### src/rtl/quad_enc_bank_pkg.sv
// Shared types and helpers for the quadrature encoder bank: snapshot states,
// quadrature state encodings and the transition decoder.
package rap_enc_pkg;

  typedef enum logic [0:0] {
    SNAP_IDLE   = 1'b0,
    SNAP_STREAM = 1'b1
  } snap_state_e;

  typedef enum logic [1:0] {
    DIR_NONE    = 2'd0,
    DIR_FWD     = 2'd1,
    DIR_REV     = 2'd2,
    DIR_ILLEGAL = 2'd3
  } dir_e;

  // Quadrature states are encoded as {A,B}
  localparam logic [1:0] Q00 = 2'b00;
  localparam logic [1:0] Q01 = 2'b01;
  localparam logic [1:0] Q11 = 2'b11;
  localparam logic [1:0] Q10 = 2'b10;

  function automatic dir_e quad_dir(input logic [1:0] prev, input logic [1:0] cur);
    dir_e dir;
    dir = DIR_NONE;
    case ({prev, cur})
      {Q00, Q01}, {Q01, Q11}, {Q11, Q10}, {Q10, Q00}: dir = DIR_FWD;
      {Q00, Q10}, {Q10, Q11}, {Q11, Q01}, {Q01, Q00}: dir = DIR_REV;
      {Q00, Q11}, {Q11, Q00}, {Q01, Q10}, {Q10, Q01}: dir = DIR_ILLEGAL;
      default:                                        dir = DIR_NONE;
    endcase
    return dir;
  endfunction

endpackage

### src/rtl/quad_enc_bank_if.sv
// Snapshot stream interface: one beat per channel, valid/ready handshake.
interface quad_enc_bank_if #(
  parameter int CH_W     = 2,
  parameter int ENC_BITS = 32
);
  logic                       out_valid;
  logic                       out_ready;
  logic [CH_W-1:0]            out_channel;
  logic signed [ENC_BITS-1:0] out_count;
  logic                       out_fault;

  modport master (output out_valid, out_channel, out_count, out_fault, input out_ready);
  modport slave  (input out_valid, out_channel, out_count, out_fault, output out_ready);
endinterface

### src/rtl/quad_enc_bank_channel.sv
// One encoder channel: pin synchroniser, quadrature decode, wrapping signed
// counter with per-step multiplier, and sticky illegal-transition fault.
module quad_enc_channel
  import rap_enc_pkg::*;
#(
  parameter int ENC_BITS    = 32,
  parameter int SYNC_STAGES = 2
) (
  input  logic                clk_i,
  input  logic                rst_i,
  input  logic                enc_a_i,
  input  logic                enc_b_i,
  input  logic [7:0]          mult_i,
  input  logic                count_clear_i,
  input  logic                fault_clear_i,
  output logic [ENC_BITS-1:0] count_o,
  output logic                fault_o
);

  logic [SYNC_STAGES-1:0] sync_a_q;
  logic [SYNC_STAGES-1:0] sync_b_q;
  logic [1:0]             prev_q;
  logic [1:0]             cur_s;
  logic [ENC_BITS-1:0]    count_q, count_d;
  logic [ENC_BITS-1:0]    step_s;
  logic                   fault_q, fault_d;
  dir_e                   dir_s;

  assign cur_s  = {sync_a_q[SYNC_STAGES-1], sync_b_q[SYNC_STAGES-1]};
  assign step_s = ENC_BITS'(mult_i);
  assign dir_s  = quad_dir(prev_q, cur_s);

  // Clears take priority over any same-cycle step or fault
  always_comb begin
    count_d = count_q;
    fault_d = fault_q;
    if (count_clear_i) begin
      count_d = {ENC_BITS{1'b0}};
    end else if (dir_s == DIR_FWD) begin
      count_d = count_q + step_s;
    end else if (dir_s == DIR_REV) begin
      count_d = count_q - step_s;
    end else begin
      count_d = count_q;
    end
    if (fault_clear_i) begin
      fault_d = 1'b0;
    end else if (dir_s == DIR_ILLEGAL) begin
      fault_d = 1'b1;
    end else begin
      fault_d = fault_q;
    end
  end

  // Synchroniser, previous-state and counter registers
  always_ff @(posedge clk_i or posedge rst_i) begin
    if (rst_i) begin
      sync_a_q <= {SYNC_STAGES{1'b0}};
      sync_b_q <= {SYNC_STAGES{1'b0}};
      prev_q   <= 2'b00;
      count_q  <= {ENC_BITS{1'b0}};
      fault_q  <= 1'b0;
    end else begin
      sync_a_q <= {sync_a_q[SYNC_STAGES-2:0], enc_a_i};
      sync_b_q <= {sync_b_q[SYNC_STAGES-2:0], enc_b_i};
      prev_q   <= cur_s;
      count_q  <= count_d;
      fault_q  <= fault_d;
    end
  end

  assign count_o = count_q;
  assign fault_o = fault_q;

endmodule

### src/rtl/quad_enc_bank.sv
// Bank of CHANNELS quadrature counters with an atomic all-channel snapshot
// streamed out one channel per beat.
module quad_enc_bank
  import rap_enc_pkg::*;
#(
  parameter int CHANNELS    = 4,
  parameter int ENC_BITS    = 32,
  parameter int SYNC_STAGES = 2
) (
  input  logic                  CLK,
  input  logic                  reset,
  input  logic [CHANNELS-1:0]   ENC_A,
  input  logic [CHANNELS-1:0]   ENC_B,
  input  logic [8*CHANNELS-1:0] multiplier,
  input  logic [CHANNELS-1:0]   count_clear,
  input  logic [CHANNELS-1:0]   fault_clear,
  output logic [CHANNELS-1:0]   faultn,
  input  logic                  snap_req,
  output logic                  snap_busy,
  output logic                  snap_done,
  quad_enc_bank_if.master       out_if
);

  localparam int CH_W = (CHANNELS > 1) ? $clog2(CHANNELS) : 1;

  logic [CHANNELS-1:0][ENC_BITS-1:0] live_count_s;
  logic [CHANNELS-1:0]               live_fault_s;
  logic [CHANNELS-1:0][ENC_BITS-1:0] shadow_count_q;
  logic [CHANNELS-1:0]               shadow_fault_q;

  snap_state_e         state_q, state_d;
  logic [CH_W-1:0]     chan_q, chan_d;
  logic [CH_W-1:0]     next_chan_s;
  logic                valid_q, valid_d;
  logic                done_q, done_d;
  logic [ENC_BITS-1:0] out_count_q, out_count_d;
  logic                out_fault_q, out_fault_d;
  logic                capture_s;
  logic                xfer_s;
  logic                last_s;

  for (genvar i = 0; i < CHANNELS; i++) begin : g_ch
    quad_enc_channel #(
      .ENC_BITS    (ENC_BITS),
      .SYNC_STAGES (SYNC_STAGES)
    ) u_ch (
      .clk_i         (CLK),
      .rst_i         (reset),
      .enc_a_i       (ENC_A[i]),
      .enc_b_i       (ENC_B[i]),
      .mult_i        (multiplier[8*i +: 8]),
      .count_clear_i (count_clear[i]),
      .fault_clear_i (fault_clear[i]),
      .count_o       (live_count_s[i]),
      .fault_o       (live_fault_s[i])
    );
  end

  assign faultn      = ~live_fault_s;
  assign xfer_s      = valid_q && out_if.out_ready;
  assign last_s      = (chan_q == CH_W'(CHANNELS - 1));
  assign next_chan_s = chan_q + CH_W'(1'b1);

  // Snapshot FSM next-state and output decode
  always_comb begin
    state_d     = state_q;
    chan_d      = chan_q;
    valid_d     = valid_q;
    done_d      = 1'b0;
    out_count_d = out_count_q;
    out_fault_d = out_fault_q;
    capture_s   = 1'b0;
    case (state_q)
      SNAP_IDLE: begin
        if (snap_req) begin
          capture_s   = 1'b1;
          state_d     = SNAP_STREAM;
          chan_d      = {CH_W{1'b0}};
          valid_d     = 1'b1;
          out_count_d = live_count_s[0];
          out_fault_d = live_fault_s[0];
        end else begin
          state_d = SNAP_IDLE;
        end
      end
      SNAP_STREAM: begin
        if (xfer_s && last_s) begin
          state_d = SNAP_IDLE;
          valid_d = 1'b0;
          done_d  = 1'b1;
        end else if (xfer_s) begin
          chan_d      = next_chan_s;
          out_count_d = shadow_count_q[next_chan_s];
          out_fault_d = shadow_fault_q[next_chan_s];
        end else begin
          state_d = SNAP_STREAM;
        end
      end
      default: begin
        state_d = SNAP_IDLE;
        valid_d = 1'b0;
      end
    endcase
  end

  // Snapshot FSM state, shadow copy and stream output registers
  always_ff @(posedge CLK or posedge reset) begin
    if (reset) begin
      state_q        <= SNAP_IDLE;
      chan_q         <= {CH_W{1'b0}};
      valid_q        <= 1'b0;
      done_q         <= 1'b0;
      out_count_q    <= {ENC_BITS{1'b0}};
      out_fault_q    <= 1'b0;
      shadow_count_q <= '0;
      shadow_fault_q <= {CHANNELS{1'b0}};
    end else begin
      state_q     <= state_d;
      chan_q      <= chan_d;
      valid_q     <= valid_d;
      done_q      <= done_d;
      out_count_q <= out_count_d;
      out_fault_q <= out_fault_d;
      if (capture_s) begin
        shadow_count_q <= live_count_s;
        shadow_fault_q <= live_fault_s;
      end else begin
        shadow_count_q <= shadow_count_q;
        shadow_fault_q <= shadow_fault_q;
      end
    end
  end

  assign snap_busy          = (state_q == SNAP_STREAM);
  assign snap_done          = done_q;
  assign out_if.out_valid   = valid_q;
  assign out_if.out_channel = chan_q;
  assign out_if.out_count   = out_count_q;
  assign out_if.out_fault   = out_fault_q;

endmodule

### src/flat_wrapper.sv
// flat-port wrapper written by rule: the top's interface ports become plain ports
module quad_enc_bank_flat import rap_enc_pkg::*;
#(
  parameter int CHANNELS    = 4,
  parameter int ENC_BITS    = 32,
  parameter int SYNC_STAGES = 2
)
  (CLK, reset, ENC_A, ENC_B, multiplier, count_clear, fault_clear, faultn, snap_req, snap_busy, snap_done, out_if_out_valid, out_if_out_channel, out_if_out_count, out_if_out_fault, out_if_out_ready);
  quad_enc_bank_if #(.CH_W(2), .ENC_BITS(ENC_BITS)) out_if_i ();
  input  logic CLK;
  input  logic reset;
  input  logic [CHANNELS-1:0] ENC_A;
  input  logic [CHANNELS-1:0] ENC_B;
  input  logic [8*CHANNELS-1:0] multiplier;
  input  logic [CHANNELS-1:0] count_clear;
  input  logic [CHANNELS-1:0] fault_clear;
  output logic [CHANNELS-1:0] faultn;
  input  logic snap_req;
  output logic snap_busy;
  output logic snap_done;
  output wire logic [$bits(out_if_i.out_valid)-1:0] out_if_out_valid;
  output wire logic [$bits(out_if_i.out_channel)-1:0] out_if_out_channel;
  output wire logic [$bits(out_if_i.out_count)-1:0] out_if_out_count;
  output wire logic [$bits(out_if_i.out_fault)-1:0] out_if_out_fault;
  input wire logic [$bits(out_if_i.out_ready)-1:0] out_if_out_ready;
  assign out_if_out_valid = out_if_i.out_valid;
  assign out_if_out_channel = out_if_i.out_channel;
  assign out_if_out_count = out_if_i.out_count;
  assign out_if_out_fault = out_if_i.out_fault;
  assign out_if_i.out_ready = out_if_out_ready;
  quad_enc_bank #(.CHANNELS(CHANNELS), .ENC_BITS(ENC_BITS), .SYNC_STAGES(SYNC_STAGES)) u_core (.CLK(CLK), .reset(reset), .ENC_A(ENC_A), .ENC_B(ENC_B), .multiplier(multiplier), .count_clear(count_clear), .fault_clear(fault_clear), .faultn(faultn), .snap_req(snap_req), .snap_busy(snap_busy), .snap_done(snap_done), .out_if(out_if_i));
endmodule
### config.mk
export PLATFORM = ihp-sg13g2
export DESIGN_NAME = quad_enc_bank_flat
export DESIGN_NICKNAME = d
export VERILOG_FILES = /design/src/rtl/quad_enc_bank_pkg.sv /design/src/rtl/quad_enc_bank_if.sv /design/src/rtl/quad_enc_bank_channel.sv /design/src/rtl/quad_enc_bank.sv /design/src/flat_wrapper.sv
export SDC_FILE = /design/constraint.sdc
export NUM_CORES = 1
export LEC_CHECK = 0
export ABC_AREA = 1
export BUFFER_PORTS_ARGS = -buffer_cell sg13g2_buf_2
export CAP_MARGIN = 0
export CORE_MARGIN = 17
export CORE_UTILIZATION = 50
export DETAILED_ROUTE_END_ITERATION = 7
export PLACE_DENSITY = 0.76
export SYNTH_ARGS = -nofsm -noshare
export SYNTH_HDL_FRONTEND = slang
export SYNTH_HIERARCHICAL = 1
export SYNTH_SLANG_ARGS = --single-unit
### constraint.sdc
create_clock -name CLK -period 3 [get_ports CLK]
set_clock_uncertainty 0.05 [all_clocks]
set_input_delay 0 -clock CLK [delete_from_list [all_inputs] [get_ports CLK]]
set_output_delay 0 -clock CLK [all_outputs]
set_load 0.01 [all_outputs]
==> results of run 1 <==
## registers in the layout, indices dropped and copies added (netlist names)
name / flops
u_core/g_ch.u_ch/count_o: 128
u_core/shadow_count_q: 128
u_core/out_if.out_count: 32
u_core/g_ch.u_ch/prev_q: 8
u_core/g_ch.u_ch/sync_a_q: 8
u_core/g_ch.u_ch/sync_b_q: 8
u_core/g_ch.u_ch/fault_o: 4
u_core/shadow_fault_q: 4
u_core/out_if.out_channel: 2
u_core/out_if.out_fault: 1
u_core/out_if.out_valid: 1
u_core/snap_busy: 1
u_core/snap_done: 1
## path summary, 6_finish.rpt
path	end	slack, ns	cells after the start
max in group asynchronous	u_core/out_if.out_count[28]$_DFFE_PP0P_	1.49	7
hold reg to reg	u_core/g_ch[3].u_ch/sync_b_q[1]$_DFF_PP0_	0.14	0
setup / recovery	u_core/g_ch[0].u_ch/count_o[30]$_DFFE_PP0P_	0.23	34
min in group asynchronous	u_core/g_ch[0].u_ch/count_o[2]$_DFFE_PP0P_	0.37	3
setup reg to reg	u_core/g_ch[0].u_ch/count_o[30]$_DFFE_PP0P_	0.23	34
hold / removal	u_core/g_ch[2].u_ch/count_o[2]$_DFFE_PP0P_	0.09	7
## kinds of logic (layout without fill, tap and decap cells)
| family | after synthesis | count (layout) | synth area share |
|---|---|---|---|
| AOI/OAI and AO/OA | 447 | 447 | 0.1118 |
| xor gates and xnor gates | 152 | 152 | 0.05812 |
| buffers and inverters | 502 | 785 | 0.09100 |
| DFF | 326 | 326 | 0.4207 |
| muxes | 75 | 75 | 0.03584 |
| and+or+nand+nor | 1276 | 1276 | 0.2826 |
## layout make-up
class                           instances  area [um^2]
Fill cell                            4066        32880
Multi-Input combinational cell       1950        18550
Sequential cell                       326        15970
Timing Repair Buffer                  327         2816
Clock buffer                           57         2390
Inverter                              400         2235
Clock inverter                          1        7.258
## tightest hold or removal path, delay by kind of cell
kind,cells,cell delay [ns]
simple gates,5,0.32
compound gates,1,0.04
buf+inv,1,0.07
## placed cells by master (no fill, tap or decap), types with 4 or more instances in the layout
cell type / synthesis / final
nand2_1: 473 / 470
inv_1: 381 / 380
dfrbpq_1: 326 / 325
nor2_1: 287 / 287
o21ai_1: 229 / 229
nand2_2: 201 / 204
buf_1: 32 / 199
a21oi_1: 174 / 174
nand3_1: 149 / 149
xnor2_1: 144 / 144
buf_2: 39 / 99
mux2_1: 75 / 75
nor2b_1: 71 / 71
buf_16: 1 / 48
dlygate4sd3_1: 0 / 29
a21o_1: 28 / 28
nand3b_1: 20 / 20
nor3_1: 16 / 16
nand2b_1: 16 / 16
inv_2: 13 / 15
nor2b_2: 13 / 13
a21oi_2: 12 / 12
buf_8: 17 / 9
xor2_1: 8 / 8
nand4_1: 8 / 8
and2_1: 8 / 8
inv_4: 6 / 6
nor2_2: 6 / 6
or3_1: 4 / 4
nor4_1: 4 / 4
a221oi_1: 4 / 4
## stage by stage
stage	worst slack (ns)	power [uW]	instance area, um^2	cells	hold WS (ns)
4_1_cts	0.1847	20470	41850	3047	0.06127
2_1_floorplan	0.7087	14730	37970	2778	-0.01777
6_report	0.2324	20570	41970	3061	0.09076
3_5_place_dp	0.1992	16530	38980	2960	0.04290
5_1_grt	-0.02342	21710	41970	3061	0.05509
3_3_place_gp	0.3368	16280	38980	2960	0.04235
## metal layers
| metal | GRT usage | part of all wire |
|---|---|---|
| Metal2 | 0.2442 | 0.51 |
| Metal3 | 0.1594 | 0.44 |
| Metal4 | 0.001954 | 0.046 |
| Metal5 | 0 | 0.00016 |
## what timing repair did
| item | 4_1_cts | 5_1_grt |
|---|---|---|
| hold endpoints to repair | 40 | 0 |
| endpoints found under the setup margin | 0 | 22 |
| setup buffers | 0 | 14 |
| hold buffers | 29 | 0 |
| resized for setup | 0 | 7 |
## power breakdown
part           total, uW  internal (uW)  switching [uW]
Clock               3840           2530            1300
Combinational       7640           2960            4680
Sequential          9090           8160             930
Total              20600          13700            6910
==> results.sh, run 1 <==
export IMPL_max_freq_mhz=361.3
export IMPL_syn_avg_cell_area_um2=13.67
export IMPL_clock_latency_ns=0.33
export IMPL_die_w_um=309.6
export IMPL_p_per_area_nw_per_um2=490.1
export IMPL_crit_path_frequent_cell="nand2_2"
export IMPL_netlist_cell_type_count=31
export IMPL_synthCells=2778
export IMPL_crit_family="simple AND/OR/NAND/NOR gates"
export IMPL_end_kind="flip-flop"
export IMPL_hold_violations=0
export IMPL_maxCapViolCount=0
export IMPL_drt_pass1_iterations=5
export IMPL_track_usage=0.09932
export IMPL_routed_wl_mm=74.33
export IMPL_routed_wl_metal4_mm=3.456
export IMPL_grt_max_degree=9
export IMPL_finalNetCount=3107
export IMPL_first_global_vias=18230
export IMPL_hold_path_startpoint="multiplier[18]"
export IMPL_io_pins=94
export IMPL_cts_tree="built"
export IMPL_dp_hpwl_mm=59.03
export IMPL_hold_class="primary input to flip-flop"
export IMPL_synth_seq_area_share=0.4207
export IMPL_timing_slew_headroom=0.8684
export IMPL_peakVddDrop_uv=23390
export IMPL_place_congestion=0.5004
export IMPL_fin_crit_ns=2.768
export IMPL_critPathMaxFanout=7
export IMPL_first_iter_violations=1062
export IMPL_synth_top_cell_by_area="dfrbpq_1"
export IMPL_path_clk_slew_ns=0.03
export IMPL_setup_tns_ns=0
export IMPL_critPathSlowestCell="dfrbpq_1"
export IMPL_row_count=72
export IMPL_p_leak_uw=2.315
export IMPL_metal2_length_mm=38.14
export IMPL_crit_start="u_core/g_ch[0].u_ch/prev_q[0]$_DFF_PP0_"
export IMPL_drive_above_1_share=0.1349
export IMPL_h_tree_depth=3
export IMPL_worst_slew_pin_slew_ns=0.3299
export IMPL_area_growth_synth_to_final_pct=10.55
export IMPL_fp_dieH_um=309.6
export IMPL_setup_viol=0
export IMPL_synth_top_area_share=0.4207
export IMPL_synth_seq_cells=326
export IMPL_finalCritPeriodShare=0.9225
export IMPL_synth_area_leaders="dfrbpq_1 42%, nand2_1 9.0%, nand2_2 5.8%"
export IMPL_postRouteAntennaNets=0
export IMPL_grt_pass1_wl_mm=116.8
export IMPL_drv_fanout=0
export IMPL_synth_most_common_cell="nand2_1"
export IMPL_synth_nets=2830
export IMPL_final_util=0.5607
export IMPL_ys_top_cells_by_count="473 x nand2_1, 381 x inv_1, 326 x dfrbpq_1, 287 x nor2_1, 229 x o21ai_1"
export IMPL_drc=0
export IMPL_critPathKind="flip-flop to flip-flop"
export IMPL_maxSlewViolCount=0
export IMPL_portBuffers=93
export IMPL_synth_ff_type="dfrbpq_1"
export IMPL_clock_sinks=326
export IMPL_dr_wl_metal3_mm=32.72
export IMPL_start_kind="flip-flop"
export IMPL_routedWlPerCell_um=24.28
export IMPL_overflow=0
export IMPL_coreArea_um2=74850
export IMPL_clock_path_buffers=3
export IMPL_vias_per_cell=6.084
export IMPL_vias=18620
export IMPL_crit_buf_inv=3
export IMPL_numCtsBuffers=50
export IMPL_initial_core_util=0.5072
export IMPL_root_buffer="buf_8"
export IMPL_cp_required_ns=3.16
export IMPL_reg2reg_from="u_core/g_ch[0].u_ch/prev_q[0]$_DFF_PP0_"
export IMPL_diodes=0
export IMPL_antenna_found_initial=0
export IMPL_syn_area_um2=37960
export IMPL_ys_warn_count=8
export IMPL_crit_arrival_ns=2.93
export IMPL_tapCellCount=0
export IMPL_status="finished, final reports clean"
export IMPL_die_area_um2=95820
export IMPL_cp_slowest_stage_delay_ns=0.24
No activity file was read; power rests on OpenSTA's default activity.
==> run 2: changes to the inputs <==
Settings changed: ABC_AREA 1 to default, CTS_CLUSTER_DIAMETER from default to 40.
==> results.sh, run 2 <==
export IMPL_drc=0
export IMPL_cp_required_ns=3.14
export IMPL_track_usage=0.1090
export IMPL_start_kind="flip-flop"
export IMPL_fp_dieH_um=316.1
export IMPL_synth_seq_cells=326
export IMPL_drv_fanout=1
export IMPL_antenna_found_initial=0
export IMPL_drive_above_1_share=0.1005
export IMPL_finalNetCount=2826
export IMPL_violations="max-fanout violations"
export IMPL_netlist_cell_type_count=41
export IMPL_multiInputGateArea_um2=21440
export IMPL_synthCells=2525
export IMPL_p_total_uw=23870
export IMPL_critPathMaxFanout=8
export IMPL_routed_wl_metal4_mm=5.833
export IMPL_setup_viol=0
export IMPL_final_cell_mix="326 x dfrbpq_1, 318 x nor2_1, 266 x mux2_1, 254 x buf_1, 143 x a21oi_1"
export IMPL_synth_ff_type="dfrbpq_1"
export IMPL_numCtsBuffers=83
export IMPL_root_buffer="buf_16"
export IMPL_crit_path_frequent_cell="a221oi_1"
export IMPL_fin_crit_ns=2.778
export IMPL_regArea_um2=15970
export IMPL_synth_seq_area_share=0.4013
export IMPL_drt_pass1_iterations=5
export IMPL_tapCellCount=0
export IMPL_final_util=0.5840
export IMPL_hold_class="primary input to flip-flop"
export IMPL_area_growth_synth_to_final_pct=15.67
export IMPL_finalCritPeriodShare=0.9260
export IMPL_h_tree_depth=4
export IMPL_path_clk_slew_ns=0.02
export IMPL_synth_top_area_share=0.4013
export IMPL_diodes=0
export IMPL_syn_avg_cell_area_um2=15.76
export IMPL_critPathKind="flip-flop to flip-flop"
export IMPL_synth_nets=2577
export IMPL_io_pins=94
export IMPL_critPathSlowestCell="a221oi_1"
export IMPL_crit_arrival_ns=2.92
export IMPL_clock_latency_ns=0.32
export IMPL_synth_most_common_cell="dfrbpq_1"
export IMPL_first_iter_violations=1628
export IMPL_syn_area_um2=39790
export IMPL_die_area_um2=99930
export IMPL_die_w_um=316.1
export IMPL_row_count=74
export IMPL_ys_warn_count=8
export IMPL_hold_violations=0
export IMPL_first_global_vias=19140
export IMPL_synth_area_leaders="dfrbpq_1 40%, mux2_1 12%, nor2_1 5.8%"
export IMPL_portBuffers=93
export IMPL_dp_hpwl_mm=64.63
export IMPL_status="finished with violations"
export IMPL_cp_slowest_stage_delay_ns=0.41
export IMPL_path_cells="xor2_1 -> and4_1 -> o21ai_1 -> and4_2 -> a221oi_1 -> nor3_2 -> nor4_2 -> buf_1 -> a221oi_1 -> nor4_1 -> nand2b_1 -> mux2_1"
export IMPL_place_congestion=0.5070
export IMPL_peakVddDrop_uv=9071
export IMPL_maxCapViolCount=0
export IMPL_worstHoldPathCells=5
export IMPL_nFillCells=3958
export IMPL_initial_core_util=0.5049
export IMPL_clock_path_buffers=3
export IMPL_coreArea_um2=78810
export IMPL_grt_pass1_wl_mm=132.1
export IMPL_layout_commonest_cell="dfrbpq_1"
export IMPL_setup_tns_ns=0
export IMPL_grt_max_degree=17
export IMPL_ctsResizeCount=0
export IMPL_cts_tree="built"
export IMPL_r2r_cells=12
export IMPL_overflow=0
export IMPL_routedWlPerCell_um=30.09
export IMPL_metal2_length_mm=43.56
export IMPL_postRouteAntennaNets=0
export IMPL_end_kind="flip-flop"
export IMPL_ys_top_cells_by_count="326 x dfrbpq_1, 318 x nor2_1, 266 x mux2_1, 143 x a21oi_1, 137 x o21ai_1"
export IMPL_dr_wl_metal3_mm=35.63
export IMPL_clock_sinks=326
export IMPL_vias=20100
export IMPL_vias_per_cell=7.110
export IMPL_synth_top_cell_by_area="dfrbpq_1"
export IMPL_worst_slew_pin_slew_ns=0.4878
export IMPL_p_per_area_nw_per_um2=518.6
export IMPL_rsz0062_at_grt="false"
export IMPL_p_leak_uw=2.402
export IMPL_timing_slew_headroom=0.8054
export IMPL_max_freq_mhz=360.0
export IMPL_maxSlewViolCount=0
export IMPL_routed_wl_mm=85.07
-- run 2: cell types whose count changed in the layout (fill, tap and decap cells not counted), moves of 54 or more --
| cell | before | now |
|---|---|---|
| nand2_2 | 204 | 3 |
| nand3_1 | 149 | 85 |
| nor4_1 | 4 | 74 |
| buf_1 | 199 | 254 |
| nand2_1 | 470 | 119 |
| buf_16 | 48 | 104 |
| nor3_1 | 16 | 81 |
| o21ai_1 | 229 | 137 |
| inv_1 | 380 | 80 |
| mux2_1 | 75 | 266 |
| and2_1 | 8 | 62 |
-- run 2: final cells by class --
cell class	count	share of cell area
clock buffers	113	0.1071
clock inverters	25	0.004573
inverters	75	0.008909
multi-input cells	1917	0.4659
flip-flops and latches	326	0.3470
repair buffers	371	0.06658
-- run 2: path summary, 6_finish.rpt --
check	startpoint	slack (ns)	end
max in group asynchronous	reset	1.56	u_core/shadow_count_q[68]$_DFFE_PP0P_
min in group asynchronous	reset	0.38	u_core/out_if.out_count[1]$_DFFE_PP0P_
worst max register to register	u_core/g_ch[2].u_ch/sync_b_q[1]$_DFF_PP0_	0.22	u_core/g_ch[2].u_ch/count_o[29]$_DFFE_PP0P_
worst min register to register	u_core/g_ch[0].u_ch/sync_a_q[0]$_DFF_PP0_	0.14	u_core/g_ch[0].u_ch/sync_a_q[1]$_DFF_PP0_
worst min-delay path	multiplier[0]	0.06	u_core/g_ch[0].u_ch/count_o[0]$_DFFE_PP0P_
worst max-delay path	u_core/g_ch[2].u_ch/sync_b_q[1]$_DFF_PP0_	0.22	u_core/g_ch[2].u_ch/count_o[29]$_DFFE_PP0P_
-- run 2: routing by layer --
layer,up-vias,GRT usage,share of wire
Metal5,-,0,0.00056
Metal4,13,0.003629,0.069
Metal3,997,0.1614,0.42
Metal2,9398,0.2834,0.51
Metal1,9692,-,-
-- run 2: repair_timing --
action	in CTS	in global routing
setup buffers	0	9
setup endpoints to repair	0	6
endpoints found under the hold margin	50	0
hold buffers	22	0
-- run 2: worst max-delay path, delay by kind of cell (launching register included) --
family	cells	cell delay, ns
xor gates and xnor gates	1	0.32
AOI/OAI and AO/OA	3	0.67
DFF	1	0.23
muxes	1	0.16
and+or+nand+nor	6	1.00
buffers and inverters	1	0.21
-- run 2: cells by family (layout without fill, tap and decap cells) --
group / after synthesis / in the layout / share of synthesized area
buffers and inverters: 282 / 584 / 0.05982
flip-flops: 326 / 326 / 0.4013
multiplexers: 267 / 267 / 0.1218
AND/OR/NAND/NOR: 1117 / 1117 / 0.2670
AO/OA/AOI/OAI: 402 / 402 / 0.1023
XOR/XNOR: 131 / 131 / 0.04779
-- run 2: where the power goes --
group,switching [uW],internal [uW]
sequential,1060,7990
clock,1900,5290
combinational,4140,3490
total,7090,16800
-- run 2: through the flow --
stage	hold slack [ns]	setup WS (ns)	cells	instance area (um^2)
final	0.05854	0.2219	2827	46030
after detailed placement	0.04106	0.2706	2658	40460
after global placement	0.04279	0.3585	2658	40460
after CTS	0.001145	0.2371	2818	45960
after global routing	0.03288	0.0008791	2827	46030
after floorplan	-0.01777	0.6921	2525	39800
==> run 3: changes to the inputs <==
Clock period 3 ns to 2.4 ns, I/O delays scaled along.
==> results.sh, run 3 (synthesis gave the netlist of run 2 again) <==
export IMPL_drc=0
export IMPL_critPathMaxFanout=5
export IMPL_h_tree_depth=4
export IMPL_routed_wl_metal4_mm=7.469
export IMPL_dp_hpwl_mm=66.40
export IMPL_nFillCells=3843
export IMPL_first_iter_violations=1820
export IMPL_r2r_cells=14
export IMPL_status="finished with violations"
export IMPL_diodes=0
export IMPL_layout_commonest_cell="buf_1"
export IMPL_switchingPower_uw=9119
export IMPL_drt_pass1_iterations=5
export IMPL_timing_rr_end="u_core/g_ch[1].u_ch/count_o[27]$_DFFE_PP0P_"
export IMPL_swShare=0.2991
export IMPL_regToRegSetupSlack_ns=0.01
export IMPL_drv_fanout=1
export IMPL_worstHoldPathCells=5
export IMPL_reg2reg_from="u_core/g_ch[1].u_ch/prev_q[1]$_DFF_PP0_"
export IMPL_routedWlPerCell_um=29.78
export IMPL_max_freq_mhz=419.0
export IMPL_cts_tree="built"
export IMPL_clock_sinks=326
export IMPL_die_area_um2=99930
export IMPL_crit_arrival_ns=2.54
export IMPL_final_cell_mix="330 x buf_1, 315 x nor2_1, 311 x dfrbpq_1, 266 x mux2_1, 137 x o21ai_1"
export IMPL_clock_latency_ns=0.32
export IMPL_root_buffer="buf_16"
export IMPL_maxCapViolCount=0
export IMPL_clock_path_buffers=3
export IMPL_p_per_area_nw_per_um2=643.7
export IMPL_fin_area_um2=47360
export IMPL_postRouteAntennaNets=0
export IMPL_row_count=74
export IMPL_p_total_uw=30490
export IMPL_clock_power_share=0.298
export IMPL_setup_tns_ns=0
export IMPL_overflow=0
export IMPL_io_pins=94
export IMPL_hold_path_startpoint="multiplier[0]"
export IMPL_portBuffers=93
export IMPL_grt_pass1_wl_mm=135.1
export IMPL_p_comb_frac=0.331
export IMPL_whs_ns=0.05563
export IMPL_worst_slew_pin_slew_ns=0.4824
export IMPL_cp_required_ns=2.55
export IMPL_drive_above_1_share=0.1275
export IMPL_area_growth_synth_to_final_pct=19.01
export IMPL_peakVddDrop_uv=10060
export IMPL_antenna_found_initial=0
export IMPL_setup_viol=0
export IMPL_finalCritPeriodShare=0.9943
export IMPL_rsz0062_at_grt="true"
export IMPL_tapCellCount=0
export IMPL_track_usage=0.1115
export IMPL_critPathKind="flip-flop to flip-flop"
export IMPL_fin_crit_ns=2.386
export IMPL_vias=20850
export IMPL_timing_slew_headroom=0.8076
export IMPL_grt_max_degree=17
export IMPL_die_w_um=316.1
export IMPL_place_congestion=0.5007
export IMPL_metal2_length_mm=43.90
export IMPL_fp_dieH_um=316.1
export IMPL_start_kind="flip-flop"
export IMPL_min_to="u_core/g_ch[0].u_ch/count_o[0]$_DFFE_PP0P_"
export IMPL_end_kind="flip-flop"
export IMPL_finalNetCount=2955
export IMPL_violations="max-fanout violations"
export IMPL_placed_area_um2=40920
export IMPL_p_leak_uw=2.345
export IMPL_pwr_share_seq=0.372
export IMPL_hold_class="primary input to flip-flop"
export IMPL_p_int_uw=21360
export IMPL_initial_core_util=0.5049
export IMPL_numCtsBuffers=86
export IMPL_maxSlewViolCount=0
export IMPL_final_util=0.6009
export IMPL_path_clk_slew_ns=0.02
export IMPL_dr_wl_metal3_mm=36.57
export IMPL_hold_violations=0
export IMPL_vias_per_cell=7.048
export IMPL_first_global_vias=19800
export IMPL_coreArea_um2=78810
export IMPL_routed_wl_mm=88.09
run 3: changes by cell type in the layout (fill, tap and decap cells not counted), sizes merged:
cell and delta:
inv +2, buf +129
run 3: cell type report:
class / count / area (um^2) / area share
multi-input cells: 1917 / 21590 / 0.4559
clock inverters: 27 / 205.0 / 0.004329
clock buffers: 116 / 5000 / 0.1056
repair buffers: 497 / 4155 / 0.08774
inverters: 75 / 410.1 / 0.008659
flip-flops and latches: 326 / 16000 / 0.3378
run 3: worst max path at each step:
stage | slack, ns | cells past startpoint | start | to
6_report | 0.01 | 14 | u_core/g_ch[1].u_ch/prev_q[1]$_DFF_PP0_ | u_core/g_ch[1].u_ch/count_o[27]$_DFFE_PP0P_
5_1_grt | -0.11 | 13 | u_core/g_ch[2].u_ch/sync_b_q[1]$_DFF_PP0_ | u_core/g_ch[2].u_ch/count_o[23]$_DFFE_PP0P_
4_1_cts | 0.0007 | 14 | u_core/g_ch[2].u_ch/sync_a_q[1]$_DFF_PP0_ | u_core/g_ch[2].u_ch/count_o[23]$_DFFE_PP0P_
3_5_place_dp | -0.03 | 13 | u_core/g_ch[2].u_ch/prev_q[1]$_DFF_PP0_ | u_core/g_ch[2].u_ch/count_o[31]$_DFFE_PP0P_
3_3_place_gp | 0.08 | 13 | u_core/g_ch[2].u_ch/sync_a_q[1]$_DFF_PP0_ | u_core/g_ch[2].u_ch/count_o[12]$_DFFE_PP0P_
2_1_floorplan | 0.09 | 13 | u_core/g_ch[1].u_ch/sync_b_q[1]$_DFF_PP0_ | u_core/g_ch[1].u_ch/count_o[31]$_DFFE_PP0P_
run 3: critical path: stages, from the launching register on:
cell and delay [ns]:
dfrbpq_2 0.19, xor2_1 0.20, buf_2 0.14, and4_1 0.15, o21ai_1 0.07, and4_2 0.13
a221oi_1 0.23, nor3_2 0.10, buf_8 0.10, nor4_2 0.16, nand2_1 0.10, a221oi_1 0.19
buf_2 0.15, mux2_1 0.18, mux2_1 0.13
run 3: repair_timing:
item	in CTS	in global routing
hold endpoints to repair	61	0
pin swaps	5	89
hold buffers	22	0
resized for setup	1	79
endpoints found under the setup margin	10	93
setup buffers	5	70
run 3: per-stage QoR:
stage	setup WS, ns	instances
3_5_place_dp	-0.02864	2719
6_report	0.01363	2958
2_1_floorplan	0.09206	2525
5_1_grt	-0.1131	2958
4_1_cts	0.0007248	2889
3_3_place_gp	0.07529	2719
run 3: layer usage:
| layer | global-route usage | vias to the layer above | share of wire |
|---|---|---|---|
| Metal1 | - | 9954 | - |
| Metal2 | 0.2871 | 9647 | 0.50 |
| Metal3 | 0.1661 | 1220 | 0.42 |
| Metal4 | 0.005337 | 27 | 0.085 |
| Metal5 | 0 | - | 0.0017 |
run 3: power groups by stage:
| stage | Sequential (uW) | Clock, uW | Combinational [uW] |
|---|---|---|---|
| final | 11300 | 9080 | 10100 |
| after global routing | 11500 | 9350 | 10900 |
| after CTS | 11300 | 9100 | 9520 |
| after detailed placement | 11300 | 0 | 9340 |
| after global placement | 11300 | 0 | 9070 |
| after floorplan | 10700 | 0 | 7610 |
